$ cat src/rtl/bpsk_symbol_framer.sv
// rtl/bpsk_symbol_framer.sv - codeword FIFO and MSB-first BPSK symbol serialiser
//
// Purpose:
//   Accepts Hamming codewords over a valid/ready handshake into a small FIFO.
//   Each codeword is then sent to the BPSK modulator as DATA_WIDTH symbols,
//   MSB first. Each symbol bit is held for CLKS_PER_SYMBOL clocks.
//   Words queued behind the current one follow it with no gap clock.
//
// Optional feature (macro BPSK_FRAMER_PREAMBLE_EN):
//   When the macro is defined, an 8-bit PREAMBLE pattern is sent first.
//   This happens only on a start from idle, never between back-to-back words.
//
// Ports:
//   clk         in   system clock
//   rst         in   asynchronous active-high reset
//   in_data     in   codeword from encoder (DATA_WIDTH bits)
//   in_valid    in   in_data valid
//   in_ready    out  FIFO can accept a word (not full)
//   sym_bit     out  current symbol bit (1 -> 0 deg, 0 -> 180 deg)
//   sym_strobe  out  one-clock pulse on the first clock of every symbol
//   tx_en       out  modulator enable, high while any symbol is being sent
//   fifo_level  out  number of stored codewords

module bpsk_symbol_framer #(
    parameter int          DATA_WIDTH      = 12,
    parameter int          FIFO_DEPTH      = 4,
    parameter int          CLKS_PER_SYMBOL = 256,
    parameter logic [7:0]  PREAMBLE        = 8'hAA
) (
    input  logic                            clk,
    input  logic                            rst,
    input  logic [DATA_WIDTH-1:0]           in_data,
    input  logic                            in_valid,
    output logic                            in_ready,
    output logic                            sym_bit,
    output logic                            sym_strobe,
    output logic                            tx_en,
    output logic [$clog2(FIFO_DEPTH):0]     fifo_level
);

    localparam int PW  = $clog2(FIFO_DEPTH);
    localparam int LW  = PW + 1;
    localparam int SCW = $clog2(CLKS_PER_SYMBOL);
    localparam int BCW = $clog2(DATA_WIDTH);

    localparam logic [LW-1:0]  LVL_FULL = LW'(FIFO_DEPTH);
    localparam logic [SCW-1:0] SYM_LAST = SCW'(CLKS_PER_SYMBOL - 1);
    localparam logic [BCW-1:0] BIT_LAST = BCW'(DATA_WIDTH - 1);

`ifdef BPSK_FRAMER_PREAMBLE_EN
    typedef enum logic [1:0] {
        S_IDLE  = 2'd0,
        S_SHIFT = 2'd1,
        S_PRE   = 2'd2
    } state_t;
`else
    typedef enum logic [0:0] {
        S_IDLE  = 1'b0,
        S_SHIFT = 1'b1
    } state_t;
`endif

    state_t r_state;
    state_t w_next_state;

    // ------------------------------------------------------------------
    // Codeword FIFO
    // ------------------------------------------------------------------
    logic [DATA_WIDTH-1:0] r_mem [FIFO_DEPTH];
    logic [PW-1:0]         r_wr_ptr;
    logic [PW-1:0]         r_rd_ptr;
    logic [LW-1:0]         r_level;

    logic                  w_full;
    logic                  w_empty;
    logic                  w_push;
    logic                  w_pop;
    logic [DATA_WIDTH-1:0] w_rd_data;

    assign w_full     = (r_level == LVL_FULL);
    assign w_empty    = (r_level == '0);
    // Only a not-full FIFO accepts, even if a pop frees a slot on the same edge.
    assign w_push     = in_valid & ~w_full;
    assign w_rd_data  = r_mem[r_rd_ptr];
    assign in_ready   = ~w_full;
    assign fifo_level = r_level;

    // Storage is written only on an accepted push, so X on an idle bus never lands here.
    always_ff @(posedge clk) begin
        if (w_push) begin
            r_mem[r_wr_ptr] <= in_data;
        end
    end

    always_ff @(posedge clk or posedge rst) begin
        if (rst) begin
            r_wr_ptr <= '0;
            r_rd_ptr <= '0;
            r_level  <= '0;
        end else begin
            if (w_push) begin
                r_wr_ptr <= r_wr_ptr + PW'(1);
            end
            if (w_pop) begin
                r_rd_ptr <= r_rd_ptr + PW'(1);
            end
            case ({w_push, w_pop})
                2'b10:   r_level <= r_level + LW'(1);
                2'b01:   r_level <= r_level - LW'(1);
                default: r_level <= r_level;
            endcase
        end
    end

    // ------------------------------------------------------------------
    // Symbol timing and shift register
    // ------------------------------------------------------------------
    logic [DATA_WIDTH-1:0] r_shift;
    logic [SCW-1:0]        r_sym_cnt;
    logic [BCW-1:0]        r_bit_cnt;
    logic                  w_sym_last;
    logic                  w_word_done;

    assign w_sym_last  = (r_sym_cnt == SYM_LAST);
    assign w_word_done = (r_state == S_SHIFT) && w_sym_last && (r_bit_cnt == BIT_LAST);

`ifdef BPSK_FRAMER_PREAMBLE_EN
    logic [7:0] r_pre_shift;
    logic [2:0] r_pre_cnt;
    logic       w_pre_done;

    assign w_pre_done = (r_state == S_PRE) && w_sym_last && (r_pre_cnt == 3'd7);

    // The preamble pattern is reloaded while idle and shifted once per symbol.
    always_ff @(posedge clk or posedge rst) begin
        if (rst) begin
            r_pre_shift <= '0;
            r_pre_cnt   <= '0;
        end else if (r_state == S_IDLE) begin
            r_pre_shift <= PREAMBLE;
            r_pre_cnt   <= '0;
        end else if ((r_state == S_PRE) && w_sym_last) begin
            r_pre_shift <= {r_pre_shift[6:0], 1'b0};
            r_pre_cnt   <= r_pre_cnt + 3'd1;
        end
    end
`endif

    always_ff @(posedge clk or posedge rst) begin
        if (rst) begin
            r_shift   <= '0;
            r_sym_cnt <= '0;
            r_bit_cnt <= '0;
        end else begin
            // Held at zero while idle, so the first clock after a load is symbol clock 0.
            if ((r_state == S_IDLE) || w_sym_last) begin
                r_sym_cnt <= '0;
            end else begin
                r_sym_cnt <= r_sym_cnt + SCW'(1);
            end

            // The codeword stays parked in r_shift during a preamble; it only shifts in SHIFT.
            if (w_pop) begin
                r_shift   <= w_rd_data;
                r_bit_cnt <= '0;
            end else if ((r_state == S_SHIFT) && w_sym_last) begin
                r_shift   <= {r_shift[DATA_WIDTH-2:0], 1'b0};
                r_bit_cnt <= r_bit_cnt + BCW'(1);
            end
        end
    end

    // ------------------------------------------------------------------
    // FSM
    // ------------------------------------------------------------------
    always_ff @(posedge clk or posedge rst) begin
        if (rst) begin
            r_state <= S_IDLE;
        end else begin
            r_state <= w_next_state;
        end
    end

    always_comb begin
        w_next_state = r_state;
        w_pop        = 1'b0;
        tx_en        = 1'b0;
        sym_bit      = 1'b0;
        sym_strobe   = 1'b0;
        case (r_state)
            S_IDLE: begin
                if (!w_empty) begin
                    w_pop = 1'b1;
`ifdef BPSK_FRAMER_PREAMBLE_EN
                    w_next_state = S_PRE;
`else
                    w_next_state = S_SHIFT;
`endif
                end
            end
            S_SHIFT: begin
                tx_en      = 1'b1;
                sym_bit    = r_shift[DATA_WIDTH-1];
                sym_strobe = (r_sym_cnt == '0);
                if (w_word_done) begin
                    // A queued word follows on the same edge with no gap clock.
                    if (!w_empty) begin
                        w_pop = 1'b1;
                    end else begin
                        w_next_state = S_IDLE;
                    end
                end
            end
`ifdef BPSK_FRAMER_PREAMBLE_EN
            S_PRE: begin
                tx_en      = 1'b1;
                sym_bit    = r_pre_shift[7];
                sym_strobe = (r_sym_cnt == '0);
                if (w_pre_done) begin
                    w_next_state = S_SHIFT;
                end
            end
`endif
            default: begin
                w_next_state = S_IDLE;
            end
        endcase
    end

endmodule
$ cat config.mk
export PLATFORM = asap7
export DESIGN_NAME = bpsk_symbol_framer
export DESIGN_NICKNAME = d
export VERILOG_FILES = /design/src/rtl/bpsk_symbol_framer.sv
export SDC_FILE = /design/constraint.sdc
export NUM_CORES = 1
export LEC_CHECK = 0
export ABC_AREA = 1
export BUFFER_PORTS_ARGS = -buffer_cell BUFx2_ASAP7_75t_R
export CORE_MARGIN = 1
export CORE_UTILIZATION = 50
export CORNER = TC
export DETAILED_ROUTE_END_ITERATION = 8
export PLACE_DENSITY = 0.69
export SLEW_MARGIN = 20
export SYNTH_ARGS = -nofsm -noshare
export SYNTH_HDL_FRONTEND = slang
export SYNTH_SLANG_ARGS = --single-unit
$ cat constraint.sdc
# times in ps, capacitances in fF
create_clock -name clk -period 740 [get_ports clk]
set_input_delay 74 -clock clk [delete_from_list [all_inputs] [get_ports clk]]
set_output_delay 74 -clock clk [all_outputs]
set_load 5 [all_outputs]
Word level (Yosys, flattened, before mapping):

Memory sizes are Yosys's and may differ from the RTL's.
Cells that the tools add are included.
W data, S select, Z words.

* bitwise logic cells: 3
* $lt $le $gt $ge: 0
* reduce and logical (&&, ||, !) cells: 7
* multiply operators: 0
* divide/modulo/power cells: 0
* shift-type cells: 0
* eq/ne operators: 5
* add/subtract/negate cells: 6
* mux-type cells: 16

Operators by type and width (number)
* $mux W12: 2
* $add A8 B1 Y8 const B: 1
* $eq A8 B8 Y1 const B: 1
* $logic_not A8 Y1: 1
* $mux W1: 8
* $mux W4: 2
* $mux W8: 1
* $pmux W3 S2: 1
* $add A2 B1 Y2 const B: 2
* $add A4 B1 Y4 const B: 1
* $eq A4 B4 Y1 const B: 1
* $pmux W1 S2: 2
* $reduce_bool A2 Y1: 2
* $add A3 B1 Y3 const B: 1
* $eq A3 B3 Y1 const B: 1
* $logic_not A3 Y1: 1
* $sub A3 B1 Y3 const B: 1
* $eq A2 B1 Y1 const B: 1
* $eq A2 B2 Y1 const B: 1
* $logic_and A1 B1 Y1: 2
* $not A1 Y1: 2
* $and A1 B1 Y1: 1
* $logic_or A1 B1 Y1: 1

* bits in latches: 0
* word-level logic and storage cells: 45
* memories: 1
* output and inout port bits: 7
* RAM bits: 48
* bits in read-only memories: 0
* flip-flop bits (word level): 32
* bits of input ports: 15

Memories
* r_mem: words 4, bits a word 12, rd ports 1, clocked after memory_dff 0, wr ports 1, line 69 `logic [DATA_WIDTH-1:0] r_mem [FIFO_DEPTH];`

Depth between registers and ports, before layout:

Gate-level depths: netlist of the first run.

* word-level depth: 7
* mapped depth: 9
* mapped depth without buffers: 8

Least setup slack after synthesis of the first run:

Ideal clock, no wire load.

* path kind: register to register
* from: register r_level[0] (netlist: fifo_level[0])
* to: memory r_mem[2][10]
* arrival time: 271.9 ps
* period minus slack after synthesis: 289.3 ps
* slack: 450.7 ps
* data required time: 722.5 ps
* stages on the path, launching flop included: 10
* library setup time: 17.5 ps
* path buffers: 2
* path through: DFFASRHQNx1 AND2x4 NAND2x2 AND2x4 INVx5 OR3x1 BUFx6f BUFx12f NAND2x1 OA21x2

* cells in the longest elaborated chain, start to end: 5

RTL lines
* from (decl): line 72 `logic [LW-1:0] r_level;`
* from (signal assigned): line 108 `2'b10: r_level <= r_level + LW'(1);`
* from (signal assigned): line 109 `2'b01: r_level <= r_level - LW'(1);`
* from (signal assigned): line 110 `default: r_level <= r_level;`
* $eq A3 B3 Y1: line 80 `assign w_full = (r_level == LVL_FULL);`
* $not A1 Y1
* net in_ready: line 34 `output logic in_ready,`
* $and A1 B1 Y1: line 83 `assign w_push = in_valid & ~w_full;`
* $mux W1: line 90 `if (w_push) begin`
* $mux W1 (implied by the code): line 91 `r_mem[r_wr_ptr] <= in_data;`
* to (decl): line 69

The timed path passes the listed nets, and every way through them passes these cells.

Worst setup path in the final report of the first run:

* from: register r_rd_ptr[0]
* to: register r_shift[11]

* cells in the longest elaborated chain, start to end: 2

RTL lines
* from (decl): line 71 `logic [PW-1:0] r_rd_ptr;`
* from (signal assigned): line 105 `r_rd_ptr <= r_rd_ptr + PW'(1);`
* $mem_v2 Z4 W12
* $mux W12: line 163 `if (w_pop) begin`
* to (signal assigned): line 164 `r_shift <= w_rd_data;`
* to (signal assigned): line 167 `r_shift <= {r_shift[DATA_WIDTH-2:0], 1'b0};`
* to (decl): line 118 `logic [DATA_WIDTH-1:0] r_shift;`

Every way passes these cells.
A chain may end at the register's enable or synchronous reset.

==> summary.md, run 1 <==
| Metric | Value |
|---|---|
| Outcome | `finished, final reports clean` |
| Num Clock Sinks | `80` |
| Die Wd | `~13 um` |
| Die height | `12.7 um` |
| Core box area | `roughly 110 um^2` |
| Max frequency | `2.48 GHz` |
| Hold Vio Cnt, Final | `0` |
| Share of synthesized cell area in full adder, half adder and majority cells | `0` |
| Synth top area cells | `DFFHQNx1, DFFASRHQNx1, AO21x1` |
| Reg2reg path depth | `5` |
| Dpl hpwl | `577 um` |
| Psw | `around 140 uW` |
| Max Cap Viol | `0` |
| Detailed-route vias per instance | `6.32` |
| Part of the power in registers | `0.509` |
| First-pass iteration count of the detailed router | `3` |
| Area after DPL | `59.1 um^2` |
| Drt first-iter violations | `81` |
| Largest net degree at the start of global routing | `33` |
| Synthesized flop and latch total | `80` |
| Vias in the first global route | `between 3,000 and 4,000` |
| Cell repeated most along the worst path | `AO21x1` |
| Clock network power share | `0.154` |
| Area occupied by multi-input gates | `between 20 and 30 um^2` |
| Clock Latency Late Sink | `66 ps` |
| Worst-path clk slew | `39 ps` |
| Reg2reg start | `r_rd_ptr[0]$_DFFE_PP0P_` |
| Finished Layout Cells | `536` |
| Top delay family on crit path | `flip-flops` |
| Area growth syn-to-layout | `6.45%` |
| Post-synthesis xor/xnor area fraction | `0.0198` |
| Worst setup EP type | `flop` |
| Critical Path RT | `789 ps` |
| PortBufs | `21` |
| Fillers | `605` |
| Worst VDD drop | `3.04 mV` |
| Largest family of logic cells by synthesized area | `simple AND/OR/NAND/NOR gates` |
| Synth top area share | `0.247` |
| Setup TNS | `0 ps` |
| Asr flop ratio synth | `0.400` |
| Die ar. | `160 um^2` |
| Count of cell types in the netlist | `30` |
| Worst setup path end | `r_shift[11]$_DFFE_PP0P_` |
| Initial Util | `0.509` |
| Reg2reg end | `r_shift[11]$_DFFE_PP0P_` |
| Worst slew pin tran | `227 ps` |
| Worst hold path class | `in -> reg` |
| Slew Limit Fails | `0` |
| Critical path launch point | `r_rd_ptr[0]$_DFFE_PP0P_` |
| Total GRT Usage | `0.0703` |
| CTS Buffer Depth | `2` |
| Worst Path Buf+Inv | `1` |
| Min cycle time layout | `403 ps` |
| Total CTS buffers | `9` |
| Yosys warns | `1` |
| Top FF cell, synth | `DFFHQNx1` |
| Compound-Gate Fraction of Synth Area | `0.205` |
| Int Power | `290 uW` |
| Ant diodes | `0` |
| Leakage | `~48 nW` |
| Max-slew headroom | `0.289` |
| Syn Area/Cell | `0.137 um^2` |
| Seq/Total Area, Yosys | `0.460` |
| Layout cell share with drive strength beyond 1 | `0.225` |
| Post_cts resized | `0` |
| FF/Latch Area | `26.1 um^2` |
| Cell area after layout | `60.4 um^2` |
| Rows | `39` |
| Worst path max stage delay | `153 ps` |
| Sw Ratio | `0.329` |
| Worst Skew | `7.23 ps` |
| Levels on crit path | `5` |
| Final hold slack | `26.7 ps` |
| Most frequent cells in the layout | `AO21x1, DFFHQNx1, NAND2x1` |
| Total Nets Final | `468` |
| Fin crit share | `0.544` |
| CP Max Fanout | `28` |
| Yosys top cell by area | `DFFHQNx1` |
| Setup CP Type | `reg -> reg` |
| Via count | `3,386` |
| Worst-path cell chain | `INVx1 -> AO21x1 -> AO21x1 -> AOI21x1 -> OR3x1` |
| Startpoint Class | `flop` |
| WL final | `877 um` |
| Postcts setup bufs | `0` |
| Placed insts | `520` |
| WL per Instance | `1.64 um` |
| # IOs | `22` |
| Syn Inst Count | `413` |
| # H-tree levels | `3` |
| Final setup viols | `0` |
| GPL Wtd Cong | `~0.5` |
| TritonCTS clock tree | `done` |
| FF-to-FF setup slack | `approximately 340 ps` |
| Unrepaired setup endpoints after global routing | `no` |
| CTS Hold Bufs | `0` |
| DR DRC count | `0` |
| Antenna-violating nets left | `0` |
| Simple-Gate Fraction of Synth Area | `0.229` |
| Pwr Density | `between 7000 and 8000 nW/um^2` |
| Grt total ovfl | `0` |
| Gate power share | `0.337` |
| Post-synthesis cell area | `56.8 um^2` |
| Critical Path AT | `452 ps` |
| Clk root buf | `BUFx2` |
| Commonest non-fill, non-tap cell in the layout | `AO21x1` |
| First-pass GRT wire length | `1500 um` |
| Slowest cell on crit path | `DFFASRHQNx1` |
power groups by stage:
| stage | sequential [mW] | combinational [mW] | clock (mW) |
|---|---|---|---|
| after global routing | 0.222 | 0.154 | 0.0713 |
| final | 0.220 | 0.146 | 0.0665 |
| after global placement | 0.226 | 0.144 | 0 |
| after CTS | 0.220 | 0.146 | 0.0678 |
| after floorplan | 0.221 | 0.146 | 0 |
| after detailed placement | 0.225 | 0.146 | 0 |
stage by stage:
step / setup WS [ps] / total power, mW / util
4_1_cts: 345 / 0.434 / 0.542
3_3_place_gp: 358 / 0.369 / 0.530
5_1_grt: 323 / 0.448 / 0.542
3_5_place_dp: 352 / 0.371 / 0.530
2_1_floorplan: 451 / 0.367 / -
6_report: 337 / 0.432 / 0.542
state kept, by name, summed over array words and instances (netlist names):
register,flops
r_sym_cnt,8
r_mem,48
r_state,1
r_rd_ptr,2
r_wr_ptr,2
r_bit_cnt,4
fifo_level,3
r_shift,12
worst register-to-register path: stages, from the launching register on:
cell	delay, ps
DFFASRHQNx1	153
INVx1	123
AO21x1	51
AO21x1	25
AOI21x1	12
OR3x1	22
synth_stat cells (4+ instances only):
library cell   n
BUFx4f         4
XOR2x2         7
AND2x2        14
OR3x1         16
BUFx6f         5
BUFx3          4
DFFHQNx1      48
BUFx2          8
NOR2x1        31
INVx1         37
OAI21x1        4
OA21x2        34
NAND2x1       46
AOI21x1       14
DFFASRHQNx1   32
AO21x1        68
AND3x1        20
layout make-up:
class,instances,area share
timing repair buffer,22,0.0268
clock inverter,2,0.00241
inverter,41,0.0319
clock buffer,14,0.0195
sequential,80,0.432
tie,32,0.0232
tap,78,0.0376
multi-input combinational,267,0.426
logic make-up (layout without fill, tap and decap cells):
kind of cell    after synthesis  after routing
xor+xnor                      7              7
simple gates                139            139
buf+inv                      65             79
flops                        80             80
compound gates              121            121
other cells                   1             32
routing by layer:
layer	GRT usage	vias up	wire length [um]
M1	-	1392	-
M2	0.165	1863	382
M3	0.138	106	420
M4	0.0199	25	50
M5	0.0221	0	23
M6	0	0	0
M7	0	-	0
worst min path at each step:
stage	to	slack [ps]	from	cells after the start
6_report	r_mem[1][0]$_DFFE_PP_	27	in_data[0]	2
5_1_grt	r_mem[1][0]$_DFFE_PP_	19	in_data[0]	2
4_1_cts	r_mem[1][0]$_DFFE_PP_	24	in_data[0]	2
2_1_floorplan	r_bit_cnt[2]$_DFFE_PP0P_	61	r_bit_cnt[2]$_DFFE_PP0P_	1
3_5_place_dp	r_mem[2][3]$_DFFE_PP_	65	r_mem[2][3]$_DFFE_PP_	2
3_3_place_gp	r_bit_cnt[2]$_DFFE_PP0P_	64	r_bit_cnt[2]$_DFFE_PP0P_	1
Power figures use the tool's default switching activity.
==> run 2, diff against run 1 <==
ABC_AREA = 0   (was 1)
PLACE_DENSITY = 0.72   (was 0.69)
clock period = 330 ps   (was 740 ps; I/O delays follow)
==> run 2 against run 1 <==
Register-to-register slack got worse by 320 ps. Critical path depth unchanged. Worst setup slack got worse by 320 ps. Cell count up 3.9%. Combinational power grew 130%. First-iteration DRC count is 20% lower. Clock power rose to 2.6 times the previous value. Die area fell by 3.2%. Synthesized area down 3.8%. Sequential share of layout area decreased by 1.5 points. Core utilization is 4.4 points higher. Critical endpoint is now r_rd_ptr[1]$_DFFE_PP0P_.
==> summary.md, run 2 <==
| Metric | Value |
|---|---|
| Count leader, synth | `AO21x1` |
| First-pass iteration count of the detailed router | `3` |
| Critical Path RT | `380 ps` |
| Fin crit share | `0.938` |
| M3 Wirelength | `around 450 um` |
| Wl on M2 | `roughly 360 um` |
| Pwr Density | `16,500 nW/um^2` |
| Slowest cell on crit path | `DFFASRHQNx1` |
| Fin worst setup slack | `around 20 ps` |
| Asr flop ratio synth | `0.400` |
| # H-tree levels | `3` |
| Final hold slack | `between 4 and 5 ps` |
| Post-synthesis cell area | `~55 um^2` |
| Reg2reg end | `r_rd_ptr[1]$_DFFE_PP0P_` |
| Worst VDD drop | `roughly 6.6 mV` |
| Syn Area/Cell | `between 0.1 and 0.15 um^2` |
| Worst slew pin tran | `120 ps` |
| DR DRC count | `0` |
| FF-to-FF setup slack | `21 ps` |
| Setup CP Type | `reg -> reg` |
| Critical path launch point | `r_sym_cnt[3]$_DFF_PP0_` |
| TritonCTS clock tree | `done` |
| Worst-path cell chain | `OR5x2 -> OR2x2 -> OAI21x1 -> AND2x2 -> XNOR2x2` |
| Cell area after layout | `62.6 um^2` |
| Worst hold path class | `in -> async` |
| Reg2reg path depth | `5` |
| Postcts setup bufs | `0` |
| Vias in the first global route | `3,398` |
| Startpoint Class | `flop` |
| Initial Util | `0.511` |
| First-pass GRT wire length | `approximately 1500 um` |
| Die Wd | `12.4 um` |
| Area growth syn-to-layout | `14.7%` |
| Total CTS buffers | `9` |
| Max frequency | `3.23 GHz` |
| Worst-path clk slew | `a little under 40 ps` |
| Slew Limit Fails | `0` |
| Min cycle time layout | `309 ps` |
| Hold Vio Cnt, Final | `0` |
| Syn Inst Count | `395` |
| Dpl hpwl | `592 um` |
| Layout cell share with drive strength beyond 1 | `0.324` |
| Core box area | `107 um^2` |
| Seq/Total Area, Yosys | `0.479` |
| Post_cts resized | `0` |
| Finished Layout Cells | `557` |
| Num Clock Sinks | `80` |
| Synth top area cells | `DFFHQNx1, DFFASRHQNx1, AO21x1` |
| Most frequent cells in the layout | `BUFx2, AO21x1, NOR2x1` |
| Largest net degree at the start of global routing | `50` |
| Commonest non-fill, non-tap cell in the layout | `BUFx2` |
| Worst setup EP type | `flop` |
| Synth top area share | `0.256` |
| Clk root buf | `BUFx2` |
| Largest reg by FF count | `r_mem` |
| Synthesized flop and latch total | `80` |
| Worst Skew | `5.80 ps` |
| Top FF cell, synth | `DFFHQNx1` |
| # IOs | `22` |
| WL final | `896 um` |
| Commonest cells post-synth | `AO21x1, NOR2x1, DFFHQNx1` |
| Rows | `38` |
| Critical Path AT | `between 300 and 400 ps` |
| Grt total ovfl | `0` |
| Yosys top cell by area | `DFFHQNx1` |
| Final setup viols | `0` |
| Worst slack, placed | `27.6 ps` |
| Die height | `between 10 and 15 um` |
| Total Nets Final | `around 490` |
| Antenna-violating nets left | `0` |
| CTS Hold Bufs | `21` |
| Largest regs | `r_mem (48), r_shift (12), r_sym_cnt (8)` |
| Max-slew headroom | `0.626` |
| Count of cell types in the netlist | `34` |
| Worst path max stage delay | `78 ps` |
| Yosys warns | `1` |
| WL per Instance | `1.61 um` |
| Area after DPL | `58.9 um^2` |
| Drt first-iter violations | `65` |
| Unrepaired setup endpoints after global routing | `no` |
| Clock Latency Late Sink | `approximately 66 ps` |
| Leakage | `~51 nW` |
| Ant diodes | `0` |
| Detailed-route vias per instance | `6.40` |
| CP Max Fanout | `13` |
| Setup TNS | `0 ps` |
| CTS Buffer Depth | `2` |
| Outcome | `finished, final reports clean` |
| Via count | `about 3,600` |
| Max Cap Viol | `0` |
| Max reg flops | `48` |
| Die ar. | `around 150 um^2` |
| Reg2reg start | `r_sym_cnt[3]$_DFF_PP0_` |
| PortBufs | `21` |
| Total GRT Usage | `0.0765` |
| DR WL M4 | `59 um` |
| Placed insts | `512` |
| Worst setup path end | `r_rd_ptr[1]$_DFFE_PP0P_` |
| GPL Wtd Cong | `between 0.5 and 0.6` |
run 2: cell types whose count changed after synthesis, sizes merged, moves of 8 or more:
cell	before	now
OA211	0	27
XNOR2	0	8
OR3	16	2
AND2	16	8
AO221	0	11
AOI21	14	1
AND3	20	12
NOR2	31	53
OA21	34	15
NAND2	49	29
AO21	68	54
run 2: how the worst min path moves through the flow:
stage | end | slack, ps | cells past startpoint
after floorplan | r_mem[0][0]$_DFFE_PP_ | 41 | 1
after global placement | r_mem[0][2]$_DFFE_PP_ | 63 | 2
after detailed placement | r_mem[0][2]$_DFFE_PP_ | 63 | 2
after CTS | r_mem[3][8]$_DFFE_PP_ | 0.01 | 3
after global routing | r_sym_cnt[6]$_DFF_PP0_ | 2 | 3
final | r_state$_DFF_PP0_ | 5 | 3
run 2: through the flow:
stage | power, mW | util
finish | 1.03 | 0.586
global route | 1.07 | 0.586
CTS | 1.03 | 0.580
detailed placement | 0.868 | 0.551
global placement | 0.864 | 0.551
floorplan | 0.832 | -
run 2: final cells by class:
type                       instances  area [um^2]
tie                               32         1.40
inverter                          48         2.11
timing repair buffer              62         4.81
clock buffer                      15         1.50
fill                             590         44.3
tap                               76         2.22
clock inverter                     1       0.0729
sequential                        80         26.1
multi-input combinational        243         24.4
run 2: worst max-delay path, delay by kind of cell, from the launching register on:
kind / cells / cell delay, ps
AOI/OAI and AO/OA: 1 / 49
DFF: 1 / 78
xor gates and xnor gates: 1 / 23
and+or+nand+nor: 3 / 141
run 2: report_power, final:
group          leakage (nW)  switching (mW)  internal (mW)
clock                  1.82          0.0952         0.0752
combinational          32.0           0.156          0.187
sequential             16.8          0.0800          0.438
total                  50.7           0.332          0.700
run 2: cell families after synthesis:
group           share of synthesized area
simple gates                        0.196
compound gates                      0.221
flops                               0.479
buf+inv                            0.0737
xor+xnor                           0.0299
other cells                      0.000801
run 2: layer usage:
| layer | part of all wire | vias up | GRT usage |
|---|---|---|---|
| M6 | 0 | 0 | 0 |
| M4 | 0.066 | 23 | 0.0182 |
| M5 | 0.028 | 0 | 0.0297 |
| M7 | 0 | - | 0 |
| M2 | 0.40 | 1971 | 0.167 |
| M3 | 0.50 | 135 | 0.158 |
| M1 | - | 1438 | - |
==> run 3, diff against run 2 <==
CORE_UTILIZATION = 52   (was 50)
PLACE_DENSITY = 0.74   (was 0.72)
==> run 3 against run 2 <==
Core utilization is 3.2 points higher. Global-route usage hardly changed. Final area is 0.49% higher. Critical path type is now reg -> out. Critical endpoint is now sym_strobe. Highest routed layer unchanged. Cell count is 0.54% higher. Clock power is 2% lower. Non-clock buffer count is 5 higher. Largest cell class unchanged. Worst hold slack better by 5.5 ps. Clock-buffer cell count is 3 lower.
==> summary.md, run 3 (synthesis results as in run 2) <==
| Metric | Value |
|---|---|
| Vias in the first global route | `3,456` |
| Die height | `12.2 um` |
| Detailed-route vias per instance | `6.33` |
| Antenna-violating nets left | `0` |
| Critical Path RT | `approximately 300 ps` |
| Unrepaired setup endpoints after global routing | `no` |
| Max frequency | `between 3 and 4 GHz` |
| Most frequent cells in the layout | `BUFx2, AO21x1, NOR2x1` |
| Largest reg by FF count | `r_mem` |
| Largest regs | `r_mem (48), r_shift (12), r_sym_cnt (8)` |
| Worst VDD drop | `around 5.5 mV` |
| Setup TNS | `0 ps` |
| Largest net degree at the start of global routing | `50` |
| Setup CP Type | `reg -> out` |
| Leakage | `around 50 nW` |
| Fin crit share | `0.946` |
| Total GRT Usage | `0.0766` |
| FF-to-FF setup slack | `20 ps` |
| Worst hold path class | `in -> async` |
| GPL Wtd Cong | `0.534` |
| CP Max Fanout | `5` |
| Drt first-iter violations | `108` |
| Outcome | `finished, final reports clean` |
| Area growth syn-to-layout | `15.3%` |
| WL final | `861 um` |
| DR DRC count | `0` |
| TritonCTS clock tree | `done` |
| Max Cap Viol | `0` |
| # H-tree levels | `3` |
| WL per Instance | `1.54 um` |
| Final setup viols | `0` |
| Worst slew pin tran | `122 ps` |
| Worst Skew | `6.17 ps` |
| Fillers | `approximately 550` |
| Post_cts resized | `0` |
| PortBufs | `21` |
| Max reg flops | `48` |
| First-pass iteration count of the detailed router | `4` |
| Slew Limit Fails | `0` |
| Tot Pwr | `approximately 1 mW` |
| Worst setup EP type | `primary output` |
| Rows | `37` |
| Max-slew headroom | `0.618` |
| Initial Util | `0.535` |
| CTS Buffer Depth | `2` |
| Die ar. | `150 um^2` |
| Startpoint Class | `flop` |
| Min cycle time layout | `312 ps` |
| Slowest cell on crit path | `DFFASRHQNx1` |
| Grt total ovfl | `0` |
| Ant diodes | `0` |
| Critical path launch point | `r_sym_cnt[0]$_DFF_PP0_` |
| Hold Vio Cnt, Final | `0` |
| Dpl hpwl | `574 um` |
| # IOs | `22` |
| Reg2reg start | `r_sym_cnt[3]$_DFF_PP0_` |
| Postcts setup bufs | `0` |
| Via count | `roughly 3,500` |
| Clk root buf | `BUFx2` |
| Critical Path AT | `279 ps` |
| First-pass GRT wire length | `1500 um` |
| Commonest non-fill, non-tap cell in the layout | `BUFx2` |
| Clock Latency Late Sink | `~67 ps` |
| Core box area | `102 um^2` |
| Layout cell share with drive strength beyond 1 | `0.331` |
| Worst-path cell chain | `BUFx3 -> AND4x2 -> AND3x1 -> AND4x1 -> BUFx2` |
| Worst path max stage delay | `between 60 and 70 ps` |
| Num Clock Sinks | `80` |
| Total Nets Final | `496` |
| Pwr Density | `16,400 nW/um^2` |
| Total CTS buffers | `9` |
| Die Wd | `12.2 um` |
| Worst-path clk slew | `approximately 40 ps` |
-- run 3: cell types whose count changed in the layout (fill, tap and decap cells not counted) --
cell and change:
BUFx10 -1, BUFx6f +1, BUFx3 -1, INVx4 +1, BUFx2 +3, BUFx8 +1, BUFx4f -1, INVx3 +2
-- run 3: area by class of cell --
| cell class | instances | area (um^2) | share of cell area |
|---|---|---|---|
| sequential | 80 | 26.1 | 0.415 |
| multi-input combinational | 243 | 24.4 | 0.388 |
| timing repair buffer | 67 | 5.23 | 0.0832 |
| tap | 74 | 2.16 | 0.0343 |
| inverter | 48 | 2.11 | 0.0336 |
| tie | 32 | 1.40 | 0.0222 |
| clock buffer | 12 | 1.21 | 0.0192 |
| clock inverter | 4 | 0.306 | 0.00486 |
-- run 3: stage by stage --
stage                     std cells   util  setup WS, ps  cell area, um^2  hold slack (ps)
after floorplan                 426      -          45.1             55.9             41.2
after global placement          510  0.578          33.5             58.9             62.4
after detailed placement        510  0.578          27.0             58.9             62.9
after CTS                       555  0.614          15.1             62.6           0.0180
after global routing            560  0.617          5.51             62.9             8.69
final                           560  0.617          17.7             62.9             10.1
-- run 3: report_power, final --
part	total, mW	switching (mW)	internal [mW]
combinational	0.351	0.161	0.190
clock	0.166	0.101	0.0654
sequential	0.513	0.0755	0.437
-- run 3: metal layers --
layer	global-route usage	vias to the layer above	wire (um)
M1	-	1450	-
M2	0.172	1921	340
M3	0.155	144	436
M4	0.0171	28	59
M5	0.0304	0	25
M6	0	0	0
M7	0	-	0
-- run 3: final timing paths --
check                                            endpoint  cells past startpoint
worst max-delay path                           sym_strobe                      5
worst min-delay path               r_sym_cnt[1]$_DFF_PP0_                      4
worst max register to register     r_shift[6]$_DFFE_PP0P_                      5
worst min register to register     r_shift[0]$_DFFE_PP0P_                      2
max in group asynchronous          r_shift[6]$_DFFE_PP0P_                      4
min in group clk                fifo_level[1]$_DFFE_PP0P_                      4
-- run 3: timing repair --
item	4_1_cts	5_1_grt
hold endpoints to repair	81	18
hold buffers	29	5
setup endpoints to repair	0	0
-- run 3: critical path: cells and delay by family (launching register included) --
kind,cells,cell delay [ps]
buf+inv,2,54
flops,1,67
simple gates,3,90
